This design was run with a modified .lib file in place of the original IHP SG13G2 PDK's. Gate delays, capacitances and power were changed (see the excerpt below), so these are not the results of the original IHP SG13G2. The PDK's .lef, .gds and wire RC files are unchanged.

--- config.mk ---
export PLATFORM = ihp-sg13g2
export DESIGN_NAME = spi_pixel_buffer
export DESIGN_NICKNAME = d
export VERILOG_FILES = /design/src/rtl/ws2812_pkg.sv /design/src/rtl/spi_sync_edge.sv /design/src/rtl/spi_pixel_buffer.sv
export SDC_FILE = /design/constraint.sdc
export NUM_CORES = 1
export LEC_CHECK = 0
export BUFFER_PORTS_ARGS = -buffer_cell sg13g2_buf_4
export CAP_MARGIN = 20
export CORE_ASPECT_RATIO = 1.75
export CORE_MARGIN = 22
export CORE_UTILIZATION = 45
export DETAILED_ROUTE_END_ITERATION = 10
export HOLD_SLACK_MARGIN = 0.15
export LIB_FILES = /design/modified/sg13g2_stdcell_typ_1p20V_25C.lib
export PLACE_DENSITY = 0.71
export RECOVER_POWER = 25
export SKIP_CTS_REPAIR_TIMING = 1
export SYNTH_ARGS = -nofsm -noshare
export SYNTH_HDL_FRONTEND = slang
export SYNTH_SLANG_ARGS = --single-unit
--- constraint.sdc ---
create_clock -name clk -period 1.7 [get_ports clk]
set_input_delay 0.34 -clock clk [delete_from_list [all_inputs] [get_ports clk]]
set_output_delay 0.34 -clock clk [all_outputs]
set_load 0.1 [all_outputs]
--- src/rtl/ws2812_pkg.sv ---
// Shared types and constants for the WS2812 pixel path: RGB pixel layout,
// byte-order indices and the SPI receive state encoding.
package ws2812_pkg;

  typedef struct packed {
    logic [7:0] r;
    logic [7:0] g;
    logic [7:0] b;
  } pixel_t;

  localparam logic [1:0] COLOR_R = 2'd0;
  localparam logic [1:0] COLOR_G = 2'd1;
  localparam logic [1:0] COLOR_B = 2'd2;

  localparam int BYTES_PER_PIXEL = 3;

  typedef enum logic [1:0] {
    RX_IDLE,
    RX_SHIFT,
    RX_STORE
  } rx_state_e;

endpackage

--- src/rtl/spi_sync_edge.sv ---
// Brings the asynchronous SPI pins into the clk domain and derives the
// single-cycle edge strobes used by the receive FSM.
module spi_sync_edge (
  input  logic clk,
  input  logic reset,
  input  logic sclk_i,
  input  logic mosi_i,
  input  logic cs_n_i,
  output logic sclk_rise_o,
  output logic mosi_s_o,
  output logic cs_n_s_o,
  output logic cs_rise_o,
  output logic cs_fall_o
);

  logic [2:0] sclk_q;
  logic [1:0] mosi_q;
  logic [2:0] cs_q;

  // cs_n powers up deasserted so no false transaction start follows reset
  always_ff @(posedge clk) begin
    if (reset) begin
      sclk_q <= 3'b000;
      mosi_q <= 2'b00;
      cs_q   <= 3'b111;
    end else begin
      sclk_q <= {sclk_q[1:0], sclk_i};
      mosi_q <= {mosi_q[0], mosi_i};
      cs_q   <= {cs_q[1:0], cs_n_i};
    end
  end

  assign sclk_rise_o = sclk_q[1] & ~sclk_q[2];
  assign mosi_s_o    = mosi_q[1];
  assign cs_n_s_o    = cs_q[1];
  assign cs_rise_o   = cs_q[1] & ~cs_q[2];
  assign cs_fall_o   = ~cs_q[1] & cs_q[2];

endmodule

--- src/rtl/spi_pixel_buffer.sv ---
// Double-buffered pixel store: SPI writes fill the shadow bank, the LED
// driver reads the active bank, and banks swap only at a frame boundary.
module spi_pixel_buffer
  import ws2812_pkg::*;
#(
  parameter  int NUM_LEDS = 4,
  localparam int ADDR_W   = $clog2(NUM_LEDS)
) (
  input  logic              clk,
  input  logic              reset,
  input  logic              spi_sclk,
  input  logic              spi_mosi,
  input  logic              spi_cs_n,
  input  logic              data_request,
  input  logic [ADDR_W-1:0] address,
  output logic [7:0]        red_out,
  output logic [7:0]        green_out,
  output logic [7:0]        blue_out,
  output logic              frame_done,
  output logic              overflow
);

  localparam logic [ADDR_W-1:0] LAST_ADDR  = ADDR_W'(NUM_LEDS - 1);
  localparam bit                ADDR_DENSE = ((1 << ADDR_W) == NUM_LEDS);

  logic sclk_rise, mosi_s, cs_n_s, cs_rise, cs_fall;

  spi_sync_edge u_sync (
    .clk         (clk),
    .reset       (reset),
    .sclk_i      (spi_sclk),
    .mosi_i      (spi_mosi),
    .cs_n_i      (spi_cs_n),
    .sclk_rise_o (sclk_rise),
    .mosi_s_o    (mosi_s),
    .cs_n_s_o    (cs_n_s),
    .cs_rise_o   (cs_rise),
    .cs_fall_o   (cs_fall)
  );

  rx_state_e         state_q, state_d;
  logic [2:0]        bit_cnt_q, bit_cnt_d;
  logic [1:0]        color_cnt_q, color_cnt_d;
  logic [ADDR_W-1:0] pix_addr_q, pix_addr_d;
  logic [7:0]        byte_sr_q, byte_sr_d;
  logic [7:0]        r_stage_q, r_stage_d;
  logic [7:0]        g_stage_q, g_stage_d;
  logic              frame_complete_q, frame_complete_d;
  logic              overflow_q, overflow_d;
  logic              frame_done_q, frame_done_d;
  logic              swap_pending_q, swap_pending_d;
  logic              bank_sel_q, bank_sel_d;
  pixel_t            rgb_q, rgb_d;
  pixel_t            bank_q [2][NUM_LEDS];

  logic   wr_en;
  pixel_t wr_data;
  logic   swap_set;
  logic   swap_now;
  logic   rd_bank;
  logic   addr_ok;

  always_comb begin
    state_d          = state_q;
    bit_cnt_d        = bit_cnt_q;
    color_cnt_d      = color_cnt_q;
    pix_addr_d       = pix_addr_q;
    byte_sr_d        = byte_sr_q;
    r_stage_d        = r_stage_q;
    g_stage_d        = g_stage_q;
    frame_complete_d = frame_complete_q;
    overflow_d       = overflow_q;
    frame_done_d     = 1'b0;
    wr_en            = 1'b0;
    wr_data          = '{r: r_stage_q, g: g_stage_q, b: byte_sr_q};
    swap_set         = 1'b0;

    case (state_q)
      RX_IDLE: begin
        if (!cs_n_s) begin
          state_d     = RX_SHIFT;
          bit_cnt_d   = 3'd0;
          color_cnt_d = COLOR_R;
          pix_addr_d  = '0;
          overflow_d  = 1'b0;
        end
      end
      RX_SHIFT: begin
        if (sclk_rise) begin
          byte_sr_d = {byte_sr_q[6:0], mosi_s};
          bit_cnt_d = bit_cnt_q + 3'd1;
          if (bit_cnt_q == 3'd7) state_d = RX_STORE;
        end
      end
      RX_STORE: begin
        state_d = RX_SHIFT;
        // Once a full frame is held, extra bytes only flag overflow
        if (frame_complete_q) begin
          overflow_d = 1'b1;
        end else begin
          case (color_cnt_q)
            COLOR_R: begin
              r_stage_d   = byte_sr_q;
              color_cnt_d = COLOR_G;
            end
            COLOR_G: begin
              g_stage_d   = byte_sr_q;
              color_cnt_d = COLOR_B;
            end
            default: begin
              wr_en       = 1'b1;
              pix_addr_d  = pix_addr_q + 1'b1;
              color_cnt_d = COLOR_R;
              if (pix_addr_q == LAST_ADDR) begin
                frame_complete_d = 1'b1;
                frame_done_d     = 1'b1;
              end
            end
          endcase
        end
      end
      default: state_d = RX_IDLE;
    endcase

    if (cs_fall) overflow_d = 1'b0;

    // End of transaction abandons partial data; a complete frame becomes pending
    if (cs_rise) begin
      state_d = RX_IDLE;
      if (frame_complete_d) begin
        swap_set         = 1'b1;
        frame_complete_d = 1'b0;
      end
    end
  end

  always_comb begin
    swap_now       = data_request && (address == '0) && swap_pending_q;
    bank_sel_d     = bank_sel_q ^ swap_now;
    swap_pending_d = (swap_pending_q && !swap_now) || swap_set;
    rd_bank        = bank_sel_q ^ swap_now;
    addr_ok        = ADDR_DENSE || ({{(32-ADDR_W){1'b0}}, address} < 32'(NUM_LEDS));
    rgb_d          = rgb_q;
    if (data_request) rgb_d = addr_ok ? bank_q[rd_bank][address] : '0;
  end

  always_ff @(posedge clk) begin
    if (reset) begin
      state_q          <= RX_IDLE;
      bit_cnt_q        <= '0;
      color_cnt_q      <= COLOR_R;
      pix_addr_q       <= '0;
      byte_sr_q        <= '0;
      r_stage_q        <= '0;
      g_stage_q        <= '0;
      frame_complete_q <= 1'b0;
      overflow_q       <= 1'b0;
      frame_done_q     <= 1'b0;
      swap_pending_q   <= 1'b0;
      bank_sel_q       <= 1'b0;
      rgb_q            <= '0;
      for (int b = 0; b < 2; b++)
        for (int i = 0; i < NUM_LEDS; i++)
          bank_q[b][i] <= '0;
    end else begin
      state_q          <= state_d;
      bit_cnt_q        <= bit_cnt_d;
      color_cnt_q      <= color_cnt_d;
      pix_addr_q       <= pix_addr_d;
      byte_sr_q        <= byte_sr_d;
      r_stage_q        <= r_stage_d;
      g_stage_q        <= g_stage_d;
      frame_complete_q <= frame_complete_d;
      overflow_q       <= overflow_d;
      frame_done_q     <= frame_done_d;
      swap_pending_q   <= swap_pending_d;
      bank_sel_q       <= bank_sel_d;
      rgb_q            <= rgb_d;
      if (wr_en) bank_q[~bank_sel_q][pix_addr_q] <= wr_data;
    end
  end

  assign red_out    = rgb_q.r;
  assign green_out  = rgb_q.g;
  assign blue_out   = rgb_q.b;
  assign frame_done = frame_done_q;
  assign overflow   = overflow_q;

endmodule

--- ihp-sg13g2_excerpts/config.mk ---
# Excerpt of ihp-sg13g2/config.mk
# A value set with ?= is a default, which the design's own settings replace.
export DONT_USE_CELLS += \
sg13g2_lgcp_1 \
sg13g2_sighold \
sg13g2_slgcp_1 \
sg13g2_dfrbp_2
export MIN_ROUTING_LAYER    ?= Metal2
export MAX_ROUTING_LAYER    ?= Metal5
--- ihp-sg13g2_excerpts/tech.lef ---
# Excerpt of ihp-sg13g2/lef/sg13g2_tech.lef
LAYER Metal2
  TYPE ROUTING ;
  DIRECTION VERTICAL ;
  PITCH 0.48 ;
  WIDTH 0.20 ;
END Metal2
LAYER Metal3
  TYPE ROUTING ;
  DIRECTION HORIZONTAL ;
  PITCH 0.42 ;
  WIDTH 0.20 ;
END Metal3
LAYER Metal4
  TYPE ROUTING ;
  DIRECTION VERTICAL ;
  PITCH 0.48 ;
  WIDTH 0.20 ;
END Metal4
LAYER Metal5
  TYPE ROUTING ;
  DIRECTION HORIZONTAL ;
  PITCH 0.42 ;
  WIDTH 0.20 ;
END Metal5
# Excerpt of ihp-sg13g2/lef/sg13g2_stdcell.lef
SITE CoreSite
  CLASS CORE ;
  SIZE 0.48 BY 3.78 ;
END CoreSite
--- ihp-sg13g2_excerpts/setRC.tcl ---
# Excerpt of ihp-sg13g2/setRC.tcl
# Resistance in kohm and capacitance in pF, per um of wire. Final timing uses extracted values instead.
set_layer_rc -layer Metal2 -resistance 2.53519E-03 -capacitance 1.69121E-04
set_layer_rc -layer Metal3 -resistance 1.54329E-03 -capacitance 1.82832E-04
set_layer_rc -layer Metal4 -resistance 6.31424E-04 -capacitance 1.66454E-04
set_layer_rc -layer Metal5 -resistance 6.84051E-04 -capacitance 8.57431E-05
set_wire_rc -signal -resistance 2.07259E-03 -capacitance 1.73072E-04
set_wire_rc -clock -resistance 2.48603E-03 -capacitance 1.44812E-04
--- ihp-sg13g2_excerpts/modified/cells.lib ---
/* modified .lib (not the original values) */
/* An excerpt, not the whole library; the values are the modified ones that the flow read. Cells:
   for some kinds of gate, the type with the most instances after synthesis of run 1. Some cells of
   the worst setup path after synthesis of run 1 are included. Delay tables are given for some arcs
   of that path, cut to the rows and columns near its slews and loads. Where several tables fit an
   arc's edges, the slowest sets its delay; tables that set no delay on this path are left out. The
   other tables are samples, cut to their first index points. Everything else is left out. */
/* /design/modified/sg13g2_stdcell_typ_1p20V_25C.lib (modified) */
library (sg13g2_stdcell_typ_1p20V_25C) {
  delay_model : table_lookup;
  capacitive_load_unit (1,pf);
  leakage_power_unit : "1pW";
  time_unit : "1ns";
  voltage_unit : "1V";
  input_threshold_pct_fall : 50;
  input_threshold_pct_rise : 50;
  nom_voltage : 1.2;
  output_threshold_pct_fall : 50;
  output_threshold_pct_rise : 50;
  slew_lower_threshold_pct_fall : 20;
  slew_lower_threshold_pct_rise : 20;
  slew_upper_threshold_pct_fall : 80;
  slew_upper_threshold_pct_rise : 80;
  power_lut_template (POWER_7x7ds1) {
    variable_1 : input_transition_time;
    variable_2 : total_output_net_capacitance;
  }
  lu_table_template (TIMING_DELAY_7x7ds1) {
    variable_1 : input_net_transition;
    variable_2 : total_output_net_capacitance;
  }
  power_lut_template (passive_POWER_7x1ds1) {
    variable_1 : input_transition_time;
  }
  cell (sg13g2_a21oi_1) {
    area : 9.072;
    cell_leakage_power : 116.767;
    pin (Y) {
      direction : "output";
      function : "!((A1*A2)+B1)";
      max_capacitance : 0.3;
      timing () {
        related_pin : "A1";
        timing_sense : negative_unate;
        timing_type : combinational;
        cell_rise (TIMING_DELAY_7x7ds1) {
          index_1 ("0.0186, 0.0966");
          index_2 ("0.001, 0.0234");
          values ( \
            "0.0473793, 0.18049", \
            "0.0733743, 0.213274" \
          );
        }
      }
    }
    pin (A1) {
      direction : "input";
      capacitance : 0.00277281;
    }
    pin (A2) {
      direction : "input";
      capacitance : 0.00280553;
    }
    pin (B1) {
      direction : "input";
      capacitance : 0.00264803;
    }
  }
  cell (sg13g2_and3_1) {
    area : 12.7008;
    cell_leakage_power : 173.061;
    pin (X) {
      direction : "output";
      function : "(A*B*C)";
      max_capacitance : 0.3;
      timing () {
        related_pin : "C";
        timing_sense : positive_unate;
        timing_type : combinational;
        cell_rise (TIMING_DELAY_7x7ds1) {
          index_1 ("0.0186, 0.0966");
          index_2 ("0.001, 0.0234");
          values ( \
            "0.118411, 0.205073", \
            "0.1518, 0.239213" \
          );
        }
      }
    }
    pin (A) {
      direction : "input";
      capacitance : 0.00251036;
    }
    pin (B) {
      direction : "input";
      capacitance : 0.00248927;
    }
    pin (C) {
      direction : "input";
      capacitance : 0.00249726;
    }
  }
  cell (sg13g2_buf_1) {
    area : 7.2576;
    cell_leakage_power : 77.2219;
    pin (X) {
      direction : "output";
      function : "A";
      max_capacitance : 0.3;
    }
    pin (A) {
      direction : "input";
      capacitance : 0.00172018;
    }
  }
  cell (sg13g2_buf_8) {
    area : 23.5872;
    pin (X) {
      direction : "output";
      function : "A";
      max_capacitance : 2.4;
      timing () {
        related_pin : "A";
        timing_sense : positive_unate;
        timing_type : combinational;
        cell_rise (TIMING_DELAY_7x7ds1) {
          index_1 ("0.0186, 0.0966");
          index_2 ("0.001, 0.1872");
          values ( \
            "0.0681619, 0.157027", \
            "0.114288, 0.204588" \
          );
        }
      }
    }
    pin (A) {
      direction : "input";
      capacitance : 0.00650999;
    }
  }
  cell (sg13g2_dfrbpq_1) {
    area : 48.9888;
    cell_leakage_power : 367.572;
    pin (Q) {
      direction : "output";
      function : "IQ";
      max_capacitance : 0.3;
      timing () {
        related_pin : "CLK";
        timing_sense : non_unate;
        timing_type : rising_edge;
        cell_rise (TIMING_DELAY_7x7ds1) {
          index_1 ("0.0186, 0.0966, 0.174");
          index_2 ("0.001, 0.0234");
          values ( \
            "0.135991, 0.192754", \
            "0.168678, 0.225941", \
            "0.19101, 0.248168" \
          );
        }
      }
    }
    pin (CLK) {
      direction : "input";
      capacitance : 0.00293586;
      internal_power () {
        rise_power (passive_POWER_7x1ds1) {
          index_1 ("0.0186, 0.0966");
          values ( \
            "0.0127038, 0.0122596" \
          );
        }
      }
    }
    pin (D) {
      direction : "input";
      capacitance : 0.0015048;
    }
    pin (RESET_B) {
      direction : "input";
      capacitance : 0.00539186;
    }
    ff (IQ,IQN) {
      clear : "RESET_B'";
      clocked_on : "CLK";
      next_state : "D";
    }
  }
  cell (sg13g2_inv_1) {
    area : 5.4432;
    cell_leakage_power : 57.3329;
    pin (Y) {
      direction : "output";
      function : "!(A)";
      max_capacitance : 0.3;
      timing () {
        related_pin : "A";
        timing_sense : negative_unate;
        timing_type : combinational;
        cell_rise (TIMING_DELAY_7x7ds1) {
          index_1 ("0.0186, 0.0966, 0.174");
          index_2 ("0.001, 0.0234, 0.039");
          values ( \
            "0.0141896, 0.0585789, 0.0884145", \
            "0.027485, 0.0878915, 0.118916", \
            "0.0341269, 0.111111, 0.145754" \
          );
        }
      }
    }
    pin (A) {
      direction : "input";
      capacitance : 0.00246601;
    }
  }
  cell (sg13g2_mux4_1) {
    area : 38.1024;
    cell_leakage_power : 325.483;
    pin (X) {
      direction : "output";
      function : "(A0*(!S0*!S1))+(A1*(S0*!S1))+(A2*(!S0*S1))+(A3*(S0*S1))";
      max_capacitance : 0.3;
      timing () {
        related_pin : "S0";
        timing_sense : negative_unate;
        timing_type : combinational;
        when : "(A2 * !A3 * S1)";
        cell_fall (TIMING_DELAY_7x7ds1) {
          index_1 ("0.174, 0.3294");
          index_2 ("0.001, 0.0234");
          values ( \
            "0.176586, 0.231472", \
            "0.201857, 0.256613" \
          );
        }
      }
      internal_power () {
        related_pin : "S1";
        rise_power (POWER_7x7ds1) {
          index_1 ("0.0186, 0.0966");
          index_2 ("0.001, 0.0234");
          values ( \
            "0.00981614, 0.0102111", \
            "0.0102034, 0.0106818" \
          );
        }
      }
    }
    pin (A0) {
      direction : "input";
      capacitance : 0.00286587;
    }
    pin (A1) {
      direction : "input";
      capacitance : 0.00284253;
    }
    pin (A2) {
      direction : "input";
      capacitance : 0.00286448;
    }
    pin (A3) {
      direction : "input";
      capacitance : 0.00292809;
    }
    pin (S0) {
      direction : "input";
      capacitance : 0.00849624;
    }
    pin (S1) {
      direction : "input";
      capacitance : 0.00516859;
    }
  }
  cell (sg13g2_nand2_1) {
    area : 7.2576;
    cell_leakage_power : 75.5584;
    pin (Y) {
      direction : "output";
      function : "!(A*B)";
      max_capacitance : 0.3;
      timing () {
        related_pin : "A";
        timing_sense : negative_unate;
        timing_type : combinational;
        cell_rise (TIMING_DELAY_7x7ds1) {
          index_1 ("0.0186, 0.0966");
          index_2 ("0.001, 0.0234, 0.039");
          values ( \
            "0.0170385, 0.0651452, 0.097572", \
            "0.0327792, 0.0971347, 0.130718" \
          );
        }
      }
      internal_power () {
        related_pin : "B";
        rise_power (POWER_7x7ds1) {
          index_1 ("0.0186, 0.0966, 0.174");
          index_2 ("0.001, 0.0234, 0.039");
          values ( \
            "0.00358694, 0.00385824, 0.00381286", \
            "0.00330642, 0.00360792, 0.00361748", \
            "0.00352035, 0.00349453, 0.00356276" \
          );
        }
      }
    }
    pin (A) {
      direction : "input";
      capacitance : 0.00274163;
    }
    pin (B) {
      direction : "input";
      capacitance : 0.00282921;
    }
  }
  cell (sg13g2_nor3_1) {
    area : 9.072;
    cell_leakage_power : 120.757;
    pin (Y) {
      direction : "output";
      function : "!(A+B+C)";
      max_capacitance : 0.3;
      timing () {
        related_pin : "B";
        timing_sense : negative_unate;
        timing_type : combinational;
        cell_fall (TIMING_DELAY_7x7ds1) {
          index_1 ("0.0186, 0.0966");
          index_2 ("0.001, 0.0234, 0.039");
          values ( \
            "0.0251714, 0.0706658, 0.101344", \
            "0.0510879, 0.113542, 0.146484" \
          );
        }
      }
    }
    pin (A) {
      direction : "input";
      capacitance : 0.00243889;
    }
    pin (B) {
      direction : "input";
      capacitance : 0.00244803;
    }
    pin (C) {
      direction : "input";
      capacitance : 0.002348;
    }
  }
  cell (sg13g2_o21ai_1) {
    area : 9.072;
    cell_leakage_power : 125.374;
    pin (Y) {
      direction : "output";
      function : "!((A1+A2)*B1)";
      max_capacitance : 0.3;
      timing () {
        related_pin : "B1";
        timing_sense : negative_unate;
        timing_type : combinational;
        when : "(!A1 * A2)";
        cell_rise (TIMING_DELAY_7x7ds1) {
          index_1 ("0.0186, 0.0966");
          index_2 ("0.001, 0.0234, 0.039");
          values ( \
            "0.0199206, 0.0789359, 0.118675", \
            "0.0379939, 0.111915, 0.152518" \
          );
        }
      }
    }
    pin (A1) {
      direction : "input";
      capacitance : 0.00266352;
    }
    pin (A2) {
      direction : "input";
      capacitance : 0.00263907;
    }
    pin (B1) {
      direction : "input";
      capacitance : 0.00253561;
    }
  }
  cell (sg13g2_or2_1) {
    area : 9.072;
    cell_leakage_power : 125.236;
    pin (X) {
      direction : "output";
      function : "(A+B)";
      max_capacitance : 0.3;
      timing () {
        related_pin : "A";
        timing_sense : positive_unate;
        timing_type : combinational;
        cell_rise (TIMING_DELAY_7x7ds1) {
          index_1 ("0.0186, 0.0966, 0.174");
          index_2 ("0.001, 0.0234");
          values ( \
            "0.0653854, 0.141916", \
            "0.108495, 0.185632", \
            "0.136297, 0.214442" \
          );
        }
      }
    }
    pin (A) {
      direction : "input";
      capacitance : 0.00180219;
    }
    pin (B) {
      direction : "input";
      capacitance : 0.0016769;
    }
  }
  cell (sg13g2_tiehi) {
    area : 7.2576;
    cell_leakage_power : 45.8722;
    pin (L_HI) {
      direction : "output";
      function : "1";
    }
  }
}
(results with the modified .lib)
### After elaboration in Yosys (flattened, before gate mapping)

Memory sizes are Yosys's and may differ from the RTL's.
Index checks and enable logic that the tools add are counted.

| storage, ports and cells | value |
|---|---|
| memories kept | 1 |
| word-level logic and storage cells | 110 |
| input port bits | 8 |
| output and inout port bits | 26 |
| memory bits (writable) | 192 |
| register bits | 70 |

Memories:

| memory | depth | width | read ports | clocked after Yosys merged registers in | wr ports | RTL line | text |
|---|---|---|---|---|---|---|---|
| bank_q | 2 | 96 | 1 | 0 | 2 | spi_pixel_buffer.sv:54 | `pixel_t bank_q [2][NUM_LEDS];` |

| operators by class | value |
|---|---|
| equal/unequal tests | 11 |
| muxes and demuxes | 39 |
| order comparisons | 3 |
| reduce and logical (&&, ||, !) cells | 24 |
| bitwise operators | 12 |
| add/subtract/negate cells | 2 |

Operators with widths:

| operator | number |
|---|---|
| two-way mux 96 bit | 3 |
| OR reduction 96 bit | 1 |
| two-way mux 24 bit | 3 |
| binary-select mux 24 bit (select 2 bit) | 1 |
| demux 24 bit (select 2 bit) | 1 |
| AND reduction 3 bit | 6 |
| two-way mux 1 bit | 16 |
| two-way mux 2 bit | 7 |
| != test 2 bit, second input constant | 6 |
| case mux 2 bit (2 select lines) | 3 |
| greater-or-equal comparator 3 bit, second input constant | 2 |
| logical NOT 2 bit | 3 |
| two-way mux 3 bit | 2 |
| inverter 1 bit | 6 |
| inverter 2 -> 3 bit | 2 |
| case mux 2 bit (3 select lines) | 1 |
| case mux 3 bit (2 select lines) | 1 |
| OR reduction 2 bit | 3 |
| equality test 2 x 1 -> 1 bit, second input constant | 2 |
| equality test 2 bit, second input constant | 2 |
| logical AND 1 bit | 4 |
| AND reduction 4 bit | 1 |
| nonzero test 2 bit | 2 |
| adder 3 x 1 -> 3 bit, second input constant | 1 |
| 10 further kinds | 12 |

### Logic depth before layout (Yosys ltp)

Gate-level depths: netlist of run 1.

| depth | value |
|---|---|
| depth in word-level cells | 10 |
| depth in mapped cells | 9 |
| mapped depth without buffers | 5 |

### Hierarchy

A second synthesis of run 1 with hierarchy kept.

| unflattened totals | value |
|---|---|
| cell total of the unflattened synthesis | 1,314 |
| area, all modules | 23,999.0 µm² |

Modules (own cells, without submodules):

| module | seq. area each (µm²) | cells an instance | times used | area an instance (µm²) |
|---|---|---|---|---|
| spi_pixel_buffer | 12,443.2 | 1,294 | 1 | 23,500.1 |
| spi_sync_edge | 391.9 | 20 | 1 | 499.0 |

### Least setup slack after synthesis of run 1

No wires, ideal clock.

| timing path | value |
|---|---|
| path type | input to register |
| start point | input address[0] |
| end point | register rgb_q, in the netlist red_out[4] |
| required time | 1.591 ns |
| path buffers | 3 |
| arrival time | 1.219 ns |
| setup slack | 0.372 ns |
| cell stages on the path | 7 |
| library setup time | 0.109 ns |
| cells stage by stage | buf_4 > buf_8 > buf_2 > mux4_1 > o21ai_1 > and3_1 > nor3_1 |

| between the ends | value |
|---|---|
| cells in the longest elaborated chain, start to end | 8 |
| elaborated cells between the ends (all ways) | 9 |
| those cells by class | mux (3); bitwise (2); reduce/logical (3); memory (1) |

RTL lines:

| item | RTL line | text |
|---|---|---|
| start, declared | spi_pixel_buffer.sv:15 | `input logic [ADDR_W-1:0] address,` |
| logical NOT 2 bit | spi_pixel_buffer.sv:138 | `swap_now = data_request && (address == '0) && swap_pending_q;` |
| logical AND 1 bit (2 in series) | spi_pixel_buffer.sv:138 |  |
| bitwise XOR 1 bit | spi_pixel_buffer.sv:141 | `rd_bank = bank_sel_q ^ swap_now;` |
| memory read (2 x 96 bit) | -- |  |
| binary-select mux 24 bit (select 2 bit) * | spi_pixel_buffer.sv:144 | `if (data_request) rgb_d = addr_ok ? bank_q[rd_bank][address] : '0;` |
| two-way mux 24 bit (implied by the code) * (2 in series) | spi_pixel_buffer.sv:144 |  |
| end signal, assigned | spi_pixel_buffer.sv:178 | `rgb_q <= rgb_d;` |
| end, declared | spi_pixel_buffer.sv:53 | `pixel_t rgb_q, rgb_d;` |

Mark *: on every way between the ends. The rest lies on a longest branch, timed or not. The select of a mux whose other input is x is not followed.
A chain may end at the register's enable or synchronous reset.

### Final worst setup path of run 1

| timing path | value |
|---|---|
| start point | input address[1] |
| end point | register rgb_q, in the netlist red_out[2] |

Same word-level chain as after synthesis.

### Use of the excerpt's cells after synthesis of run 1

Cells by type:

| library cell | number | area (µm²) |
|---|---|---|
| nand2_1 | 315 | 2,286.1 |
| dfrbpq_1 | 262 | 12,835.1 |
| o21ai_1 | 128 | 1,161.2 |
| a21oi_1 | 110 | 997.9 |
| buf_1 | 58 | 420.9 |
| mux4_1 | 48 | 1,828.9 |
| nor3_1 | 30 | 272.2 |
| and3_1 | 24 | 304.8 |
| buf_8 | 15 | 353.8 |
| inv_1 | 9 | 49.0 |
| or2_1 | 5 | 45.4 |
| tiehi | 1 | 7.3 |
| other types (21) | 320 | 3,218.7 |
| total | 1,325 | 23,781.3 |

### Cell delays on the worst setup path before layout of run 1

No wires, ideal clock.

| launch | value |
|---|---|
| path type | input to register |
| arrival at the input port | 0.3400 ns |

Arcs:

| library cell | arc | edge in and out | slew at the input (ns) | load (pF) | cell delay (ns) |
|---|---|---|---|---|---|
| buf_4 | A to X | rise to rise | 0.0000 | 0.0152 | 0.0885 |
| buf_8 | A to X | rise to rise | 0.0390 | 0.0850 | 0.1205 |
| buf_2 | A to X | rise to rise | 0.0679 | 0.1013 | 0.2766 |
| mux4_1 | S0 to X | rise to fall | 0.2613 | 0.0025 | 0.1944 |
| o21ai_1 | B1 to Y | fall to rise | 0.0279 | 0.0026 | 0.0263 |
| and3_1 | C to X | rise to rise | 0.0566 | 0.0024 | 0.1403 |
| nor3_1 | B to Y | rise to fall | 0.0379 | 0.0015 | 0.0327 |

| end of the path | value |
|---|---|
| arrival time | 1.2192 ns |
| required time | 1.5912 ns |
| setup slack | 0.3720 ns |

(results with the modified .lib)
==> results of run 1 <==
[routing by layer]
metal / GRT usage [%] / share of wire [%] / up-vias
Metal5: 0 / 0.0063 / -
Metal1: - / - / 5284
Metal3: 10.53 / 36 / 349
Metal4: 0.4010 / 6.1 / 2
Metal2: 24.23 / 58 / 4767
[area by class of cell]
type | instances | area, um2 | share of cell area, %
multi-input combinational | 909 | 9299 | 33.03
timing repair buffer | 239 | 1823 | 6.477
tie | 262 | 1901 | 6.754
clock buffer | 50 | 2246 | 7.978
sequential | 262 | 12840 | 45.59
inverter | 9 | 48.99 | 0.1740
[cells in the final DEF, fill, tap and decap left out]
master	synthesis	final
o21ai_1	128	128
mux4_1	48	48
and3_1	24	24
a21oi_2	20	20
mux2_1	2	2
or2_1	5	5
nor2_1	30	32
or3_1	1	1
dfrbpq_1	262	262
nand4_1	2	2
or4_1	2	2
and2_1	2	2
nand3b_1	2	2
nor3_2	5	2
inv_1	9	9
nand2_1	315	316
buf_1	58	205
buf_8	15	1
nor4_1	1	1
a221oi_1	3	3
buf_4	19	5
tiehi	1	262
a21o_1	1	1
a21oi_1	110	110
buf_16	1	49
nor3_1	30	33
nand2b_1	103	103
nor2_2	3	1
buf_2	51	29
nor4_2	1	1
nand3_1	59	59
nor2b_1	11	11
[power groups by stage]
stage	sequential [uW]	combinational, uW	clock (uW)
after global routing	9640	692	10300
after CTS	9640	682	10000
after global placement	9730	678	0
after detailed placement	9730	680	0
after floorplan	9820	446	0
final	9640	653	10000
[Yosys cell counts, drive strengths merged]
master / instances / share of area (%)
a21o: 1 / 0.053
a21oi: 130 / 5.4
a221oi: 3 / 0.18
and2: 2 / 0.076
and3: 24 / 1.3
buf: 144 / 6.6
dfrbpq: 262 / 54
inv: 9 / 0.21
mux2: 2 / 0.15
mux4: 48 / 7.7
nand2: 316 / 9.7
nand2b: 103 / 3.9
nand3: 59 / 2.3
nand3b: 2 / 0.11
nand4: 2 / 0.092
nor2: 33 / 1.1
nor2b: 11 / 0.42
nor3: 35 / 1.5
nor4: 2 / 0.14
o21ai: 128 / 4.9
or2: 5 / 0.19
or3: 1 / 0.053
or4: 2 / 0.12
tiehi: 1 / 0.031
[worst max-delay path: stages]
cell and delay (ns):
buf_1 0.26, buf_1 0.36, buf_1 0.33, mux4_1 0.11, nand3_1 0.08, and3_1 0.12
nor3_1 0.10
[state kept, by name, indices dropped and copies added (netlist names), 3 cells and up]
| signal | flops |
|---|---|
| bank_q | 192 |
| bit_cnt_q | 3 |
| blue_out | 8 |
| byte_sr_q | 8 |
| g_stage_q | 8 |
| green_out | 8 |
| r_stage_q | 8 |
| red_out | 8 |
| u_sync.cs_q | 3 |
| u_sync.sclk_q | 3 |
[path summary, 6_finish.rpt]
| path | endpoint | cells past startpoint | from |
|---|---|---|---|
| setup / recovery | red_out[2] | 7 | address[1] |
| hold / removal | u_sync.sclk_q[0] | 2 | spi_sclk |
| setup reg to reg | bank_q[1][36] | 7 | state_q[1] |
| hold reg to reg | u_sync.mosi_q[1] | 1 | u_sync.mosi_q[0] |
[logic make-up (layout without fill, tap and decap cells)]
kind of cell | count (synthesis) | after routing
AND/OR/NAND/NOR | 597 | 597
AO/OA/AOI/OAI | 262 | 262
flip-flops | 262 | 262
buffers and inverters | 153 | 298
multiplexers | 50 | 50
other | 1 | 262
[through the flow]
| stage | setup WS (ns) | std cells | total power (uW) | hold slack, ns | area (um2) |
|---|---|---|---|---|---|
| 3_5_place_dp | 0.1141 | 1681 | 10410 | 0.2189 | 26150 |
| 3_3_place_gp | 0.1219 | 1681 | 10410 | 0.2161 | 26150 |
| 6_report | 0.1903 | 1731 | 20300 | 0.1892 | 28150 |
| 5_1_grt | 0.1092 | 1731 | 20580 | 0.1510 | 28150 |
| 4_1_cts | 0.2830 | 1731 | 20360 | 0.1577 | 28400 |
| 2_1_floorplan | 0.3720 | 1586 | 10260 | 0.2149 | 25680 |
==> qor.yml, run 1 <==
synth_compound_area_share_pct: 10.54
cts_buffers: 42
via_count: 10400
p_per_area_nw_per_um2: 720.9
vdd_drop_max_mv: 16.05
status: "finished, final reports clean"
cts_root_buf: "buf_16"
hold_class: "input pin to register"
seq_power_share_pct: 47.5
tightest_slew_ns: 0.5531
synthSimpleGateAreaFrac_pct: 20.86
grt_pass1_wl_um: 72940
route.metal4.wl_um: 2882
leakage_uw: 1.316
antenna_cells: 0
p_switching_uw: 2139
fp.dieH_um: 348.1
synth_comb_area_leader: "simple AND/OR/NAND/NOR gates"
io_pins: 34
p_comb_share_pct: 3.2
grt.overflow.total: 0
post-route-period-util_pct: 88.81
htree_levels: 3
grt_max_degree: 9
synth_cell_types: 33
seq_area_frac_synth_pct: 53.97
fin_util_pct: 53.73
drt-total-wl_um: 47580
drv_fanout: 0
drtIter0Drc: 606
setup-tns-final_ns: 0
wl_metal2_um: 27650
rows: 80
hold_violations: 0
worstPathRequired_ns: 1.90
ys_warn_count: 1
cts.sinks: 262
wl_per_cell_um: 27.49
cp_max_fo: 8
setup_viol: 0
critical_path_class: "input pin to register"
ys_seq_elements: 262
antenna_found_initial: 0
gp_congestion: 0.4973
ff2ff_setup_slack_ns: 0.20
max_freq_ghz: 0.6624
synthMuxAreaShare_pct: 7.843
netlist_area_um2: 23780
syn_area_per_cell_um2: 17.95
p_sw_share_pct: 10.54
max-slew-margin-rel_pct: 77.94
layout.nets: 1733
core_um2: 52400
clk_pin_slew_ns: 0.03
vias_per_cell: 6.009
rsz0062_at_grt: "false"
ant_nets: 0
port_buffers: 33
slew_violations: 0
intPower_uw: 18160
syn_inst: 1325
die_x_um: 217.8
post-route-min-period_ns: 1.510
p_clk_share_pct: 49.3
synth-xor-area-share_pct: 0
wl_metal3_um: 17040
grt_pass1_vias: 10180
drive_gt1_share_pct: 6.239
hpwl_um: 36630
start_util_pct: 45.38
area_growth_syn_to_layout_pct: 18.39
fill_cells: 2830
finClkSkew_ns: 0.006396
start_kind: "input pin"
dieArea_um2: 75810
cp_data_arrival_time_ns: 1.71
dr.pass1.iters: 4
worst_setup_path_end_kind: "register"
tritoncts: "done"
maxCapViolCount: 0
route.detailed.drc: 0
clock_path_buffers: 3
num_tap_cells: 0
track_usage_pct: 8.379
insertion_delay_ns: 0.31
Note: power is estimated with default switching activity, not from simulation.
==> run 2: changes to the inputs <==
Settings changed: GPL_TIMING_DRIVEN set to 0.
(results with the modified .lib)
==> qor.yml, run 2 (synthesized netlist as in run 1, its figures left out) <==
fin_util_pct: 56.17  # +2.4 points
vias_per_cell: 6.421  # +6.9%
multi_input_area_um2: 9332  # +0.35%
antenna_found_initial: 0  # unchanged
cp_max_fo: 8  # unchanged
vdd_drop_max_mv: 28.72  # +79%
grt_max_degree: 9  # unchanged
start_kind: "input pin"
area_growth_syn_to_layout_pct: 23.77
port_buffers: 30  # -9.1%
critical_path_class: "input pin to register"
seq_area_um2: 12840  # unchanged
leakage_uw: 1.271  # -3.5%
clk_pin_slew_ns: 0.03  # about the same
grt_pass1_wl_um: 89760  # +23%
worstPathRequired_ns: 1.91  # about the same
tightest_slew_ns: 0.6446  # +0.09150 ns
hold_class: "input pin to register"
dr.pass1.iters: 5  # +1
maxCapViolCount: 0  # unchanged
worst_setup_path_end_kind: "register"
drv_fanout: 0  # unchanged
die_x_um: 217.8  # unchanged
cts_root_buf: "buf_16"
finClkSkew_ns: 0.007725  # +0.001329 ns
p_per_area_nw_per_um2: 693.6  # -3.8%
route.metal4.wl_um: 9187  # +220%
wl_metal3_um: 21080  # +24%
p_clk_share_pct: 49.2  # about the same
start_util_pct: 45.38  # unchanged
drtIter0Drc: 1090  # +80%
p_total_uw: 20410  # +0.59%
intPower_uw: 18190  # +0.17%
slew_violations: 0  # unchanged
wl_per_cell_um: 35.03  # +27%
layout.nets: 1805  # +4.2%
dieArea_um2: 75810  # unchanged
post-route-min-period_ns: 1.694  # +0.1843 ns
cp_slowest_cell: "buf_2"
drive_gt1_share_pct: 11.87  # +5.6 points
grt.overflow.total: 0  # unchanged
wl_metal2_um: 32840  # +19%
hold_violations: 0  # unchanged
route.detailed.drc: 0  # unchanged
slowest_delay_ns: 0.33  # -0.03 ns
drt-total-wl_um: 63170  # +33%
core_um2: 52400  # unchanged
p_comb_share_pct: 3.6  # +0.4 points
clock_path_buffers: 3  # unchanged
path_cells: "buf_4 -> buf_8 -> buf_2 -> buf_2 -> buf_2 -> mux4_1 -> o21ai_1 -> and3_1 -> nor3_1"
rows: 80  # unchanged
tritoncts: "done"
cts.sinks: 262  # unchanged
p_sw_share_pct: 10.91  # +0.37 points
setup_viol: 0  # unchanged
via_count: 11580  # +11%
place_ws_ns: -0.7501  # -0.8642 ns
fp.dieH_um: 348.1  # unchanged
ant_nets: 0  # unchanged
p_switching_uw: 2227  # +4.1%
post-route-period-util_pct: 99.65  # +11 points
setup_slack_ns: 0.006009  # -0.1843 ns
cp_data_arrival_time_ns: 1.90  # +0.19 ns
largest_reg_flops: 192  # unchanged
fill_cells: 2797  # -1.2%
final_cell_mix: "315 x nand2_1, 262 x dfrbpq_1, 262 x tiehi"
num_tap_cells: 0  # unchanged
status: "finished, final reports clean"
grt_pass1_vias: 10930  # +7.3%
gp_congestion: 0.4933  # -0.80%
setup-tns-final_ns: 0  # unchanged
regMostFlops: "bank_q"
seq_power_share_pct: 47.2  # -0.3 points
max_freq_ghz: 0.5903  # -11%
antenna_cells: 0  # unchanged
io_pins: 34  # unchanged
cts_buffers: 42  # unchanged
final_common_cell: "nand2_1"
hpwl_um: 49580  # +35%
max-slew-margin-rel_pct: 74.29  # -3.6 points
track_usage_pct: 10.94  # +2.6 points
htree_levels: 3  # unchanged
insertion_delay_ns: 0.32  # about the same
ff2ff_setup_slack_ns: 0.03  # -0.17 ns
cpMostUsedCell: "buf_2"
run 2: per-stage QoR:
step | area, um2 | std cells | hold WS, ns
after global placement | 26110 | 1616 | 0.2180
after CTS | 29270 | 1792 | 0.1482
after floorplan | 25680 | 1586 | 0.2149
after detailed placement | 27030 | 1742 | 0.2194
after global routing | 29440 | 1803 | 0.1774
final | 29440 | 1803 | 0.2159
run 2: power by group through the flow:
stage               Combinational [uW]  Clock (uW)  Sequential (uW)
floorplan                          446           0             9820
global placement                   701           0             9730
detailed placement                 743           0             9730
CTS                                745       10100             9630
global route                       767       10300             9630
finish                             730       10100             9630
run 2: cell type report:
cell class	count	area share, %
timing repair buffer	168	5.153
multi-input combinational	909	31.70
inverter	9	0.1664
clock buffer	50	7.631
tie	262	6.460
sequential	262	43.60
buffer	143	5.283
run 2: final timing paths:
check	from	end	cells after the start
max	address[0]	red_out[7]	9
min	spi_mosi	u_sync.mosi_q[0]	2
max reg2reg	state_q[1]	bank_q[0][53]	10
min reg2reg	u_sync.mosi_q[0]	u_sync.mosi_q[1]	1
run 2: layer usage:
| layer | up-vias | part of all wire [%] | GRT usage, % |
|---|---|---|---|
| Metal1 | 5427 | - | - |
| Metal5 | - | 0.10 | 0 |
| Metal4 | 6 | 15 | 3.040 |
| Metal3 | 687 | 33 | 12.52 |
| Metal2 | 5457 | 52 | 30.68 |
run 2: critical path, delay by kind of cell:
family	cells	cell delay, ns
AOI/OAI and AO/OA	1	0.05
and+or+nand+nor	2	0.20
muxes	1	0.25
buffers and inverters	5	1.06
==> run 3: changes to the inputs <==
Settings changed: REMOVE_ABC_BUFFERS set to 1.
(results with the modified .lib)
==> qor.yml, run 3 (synthesized netlist as in run 1, its figures left out) <==
critical_path_class: "register to register"
start_kind: "register"
clock_path_buffers: 3  # unchanged
cp_max_fo: 8  # unchanged
setup-tns-final_ns: 0  # unchanged
finClkSkew_ns: 0.01293  # +0.005205 ns
hold_violations: 0  # unchanged
grt_use_metal2_pct: 25.17  # -5.5 points
status: "finished, final reports clean"
regMostFlops: "bank_q"
antenna_found_initial: 0  # unchanged
clk_pin_slew_ns: 0.03  # about the same
largest_reg_flops: 192  # unchanged
fill_cells: 2849  # +1.9%
setup_viol: 0  # unchanged
final_common_cell: "nand2_1"
hpwl_um: 37540  # -24%
cts_buffers: 42  # unchanged
route.detailed.drc: 0  # unchanged
area_growth_syn_to_layout_pct: 18.92
layout.cells.non_filler: 1719  # -4.7%
vias_per_cell: 6.170  # -3.9%
drt-total-wl_um: 51090  # -19%
tritoncts: "done"
max_freq_ghz: 0.6143  # +4.1%
cp-startpoint: "frame_complete_q"
port_buffers: 33  # +10%
r2r_end: "bank_q[1][72]"
post-route-min-period_ns: 1.628  # -0.06619 ns
holdPathStages: 2  # unchanged
fp.dieH_um: 348.1  # unchanged
hold-worst-slack_ns: 0.2112  # -0.004784 ns
rsz0062_at_grt: "false"
cts.sinks: 262  # unchanged
grt_pass1_vias: 10280  # -5.9%
metal4_usage_pct: 0.3545  # -2.7 points
dr.pass1.iters: 4  # -1
leakage_uw: 1.309  # +3.0%
gp_congestion: 0.4727  # -4.2%
rr_worst_depth: 7  # -3
grt_max_degree: 9  # unchanged
wl_per_cell_um: 29.72  # -15%
io_pins: 34  # unchanged
num_tap_cells: 0  # unchanged
worst_setup_path_end_kind: "register"
grt.overflow.total: 0  # unchanged
final_cell_area_um2: 28280  # -3.9%
p_per_area_nw_per_um2: 720.8  # +3.9%
cts_root_buf: "buf_16"
ant_nets: 0  # unchanged
start_util_pct: 45.38  # unchanged
fin_util_pct: 53.97  # -2.2 points
worstPathRequired_ns: 1.90  # about the same
slew_violations: 0  # unchanged
r2r_start: "frame_complete_q"
insertion_delay_ns: 0.32  # about the same
drv_fanout: 0  # unchanged
core_um2: 52400  # unchanged
htree_levels: 3  # unchanged
max-slew-margin-rel_pct: 76.07  # +1.8 points
rows: 80  # unchanged
maxCapViolCount: 0  # unchanged
die_x_um: 217.8  # unchanged
hold_class: "input pin to register"
drive_gt1_share_pct: 7.970  # -3.9 points
via_count: 10610  # -8.4%
post-route-period-util_pct: 95.75  # -3.9 points
vdd_drop_max_mv: 21.13  # -26%
dieArea_um2: 75810  # unchanged
grt-busiest-layer: "Metal2"
drtIter0Drc: 681  # -38%
dpl.cell_count: 1672  # -4.0%
dpl-instance-area_um2: 26030  # -3.7%
track_usage_pct: 9.002  # -1.9 points
whs_endpoint: "u_sync.cs_q[0]"
grt_pass1_wl_um: 77340  # -14%
holdCritStartpoint: "spi_cs_n"
tightest_slew_ns: 0.5999  # -0.04463 ns
cp_data_arrival_time_ns: 1.83  # -0.07 ns
ff2ff_setup_slack_ns: 0.07  # +0.04 ns
antenna_cells: 0  # unchanged
final_cell_mix: "315 x nand2_1, 262 x dfrbpq_1, 262 x tiehi"
layout.nets: 1721  # -4.7%
use_metal3_pct: 12.03  # -0.49 points
run 3: per-stage QoR:
step                      setup slack [ns]  total power [uW]
final                              0.07220             20390
after global routing              0.003741             20650
after CTS                          -0.6432             20410
after detailed placement           -0.9958             10420
after global placement              -1.888             10430
after floorplan                    -0.1493             10140
run 3: worst max path at each step:
stage,to,cells past startpoint
after global routing,bank_q[1][72],7
after floorplan,bank_q[1][24],5
final,bank_q[1][72],7
after CTS,blue_out[0],11
after global placement,bank_q[1][47],5
after detailed placement,blue_out[0],11
run 3: layout make-up:
type | count | area (um2) | share of cell area [%]
Sequential cell | 262 | 12840 | 45.38
Multi-Input combinational cell | 909 | 9337 | 33.01
Clock buffer | 50 | 2246 | 7.943
Timing Repair Buffer | 227 | 1912 | 6.762
Tie cell | 262 | 1901 | 6.724
Inverter | 9 | 48.99 | 0.1732
run 3: where the power goes:
| part | switching, uW | total, uW | internal (uW) |
|---|---|---|---|
| Sequential | 8.14 | 9630 | 9620 |
| Clock | 1870 | 10100 | 8200 |
| Combinational | 328 | 681 | 353 |
| Total | 2210 | 20400 | 18200 |
run 3: routing by layer:
layer,wire (um),vias to the layer above
Metal1,-,5262
Metal2,28430,4976
Metal3,19530,367
Metal4,3084,2
Metal5,42,-
run 3: worst max-delay path: stages (launching register included):
cell,delay [ns]
dfrbpq_1,0.16
buf_1,0.16
or3_1,0.28
or4_1,0.30
buf_1,0.26
buf_2,0.25
nand2_1,0.06
a21oi_1,0.06
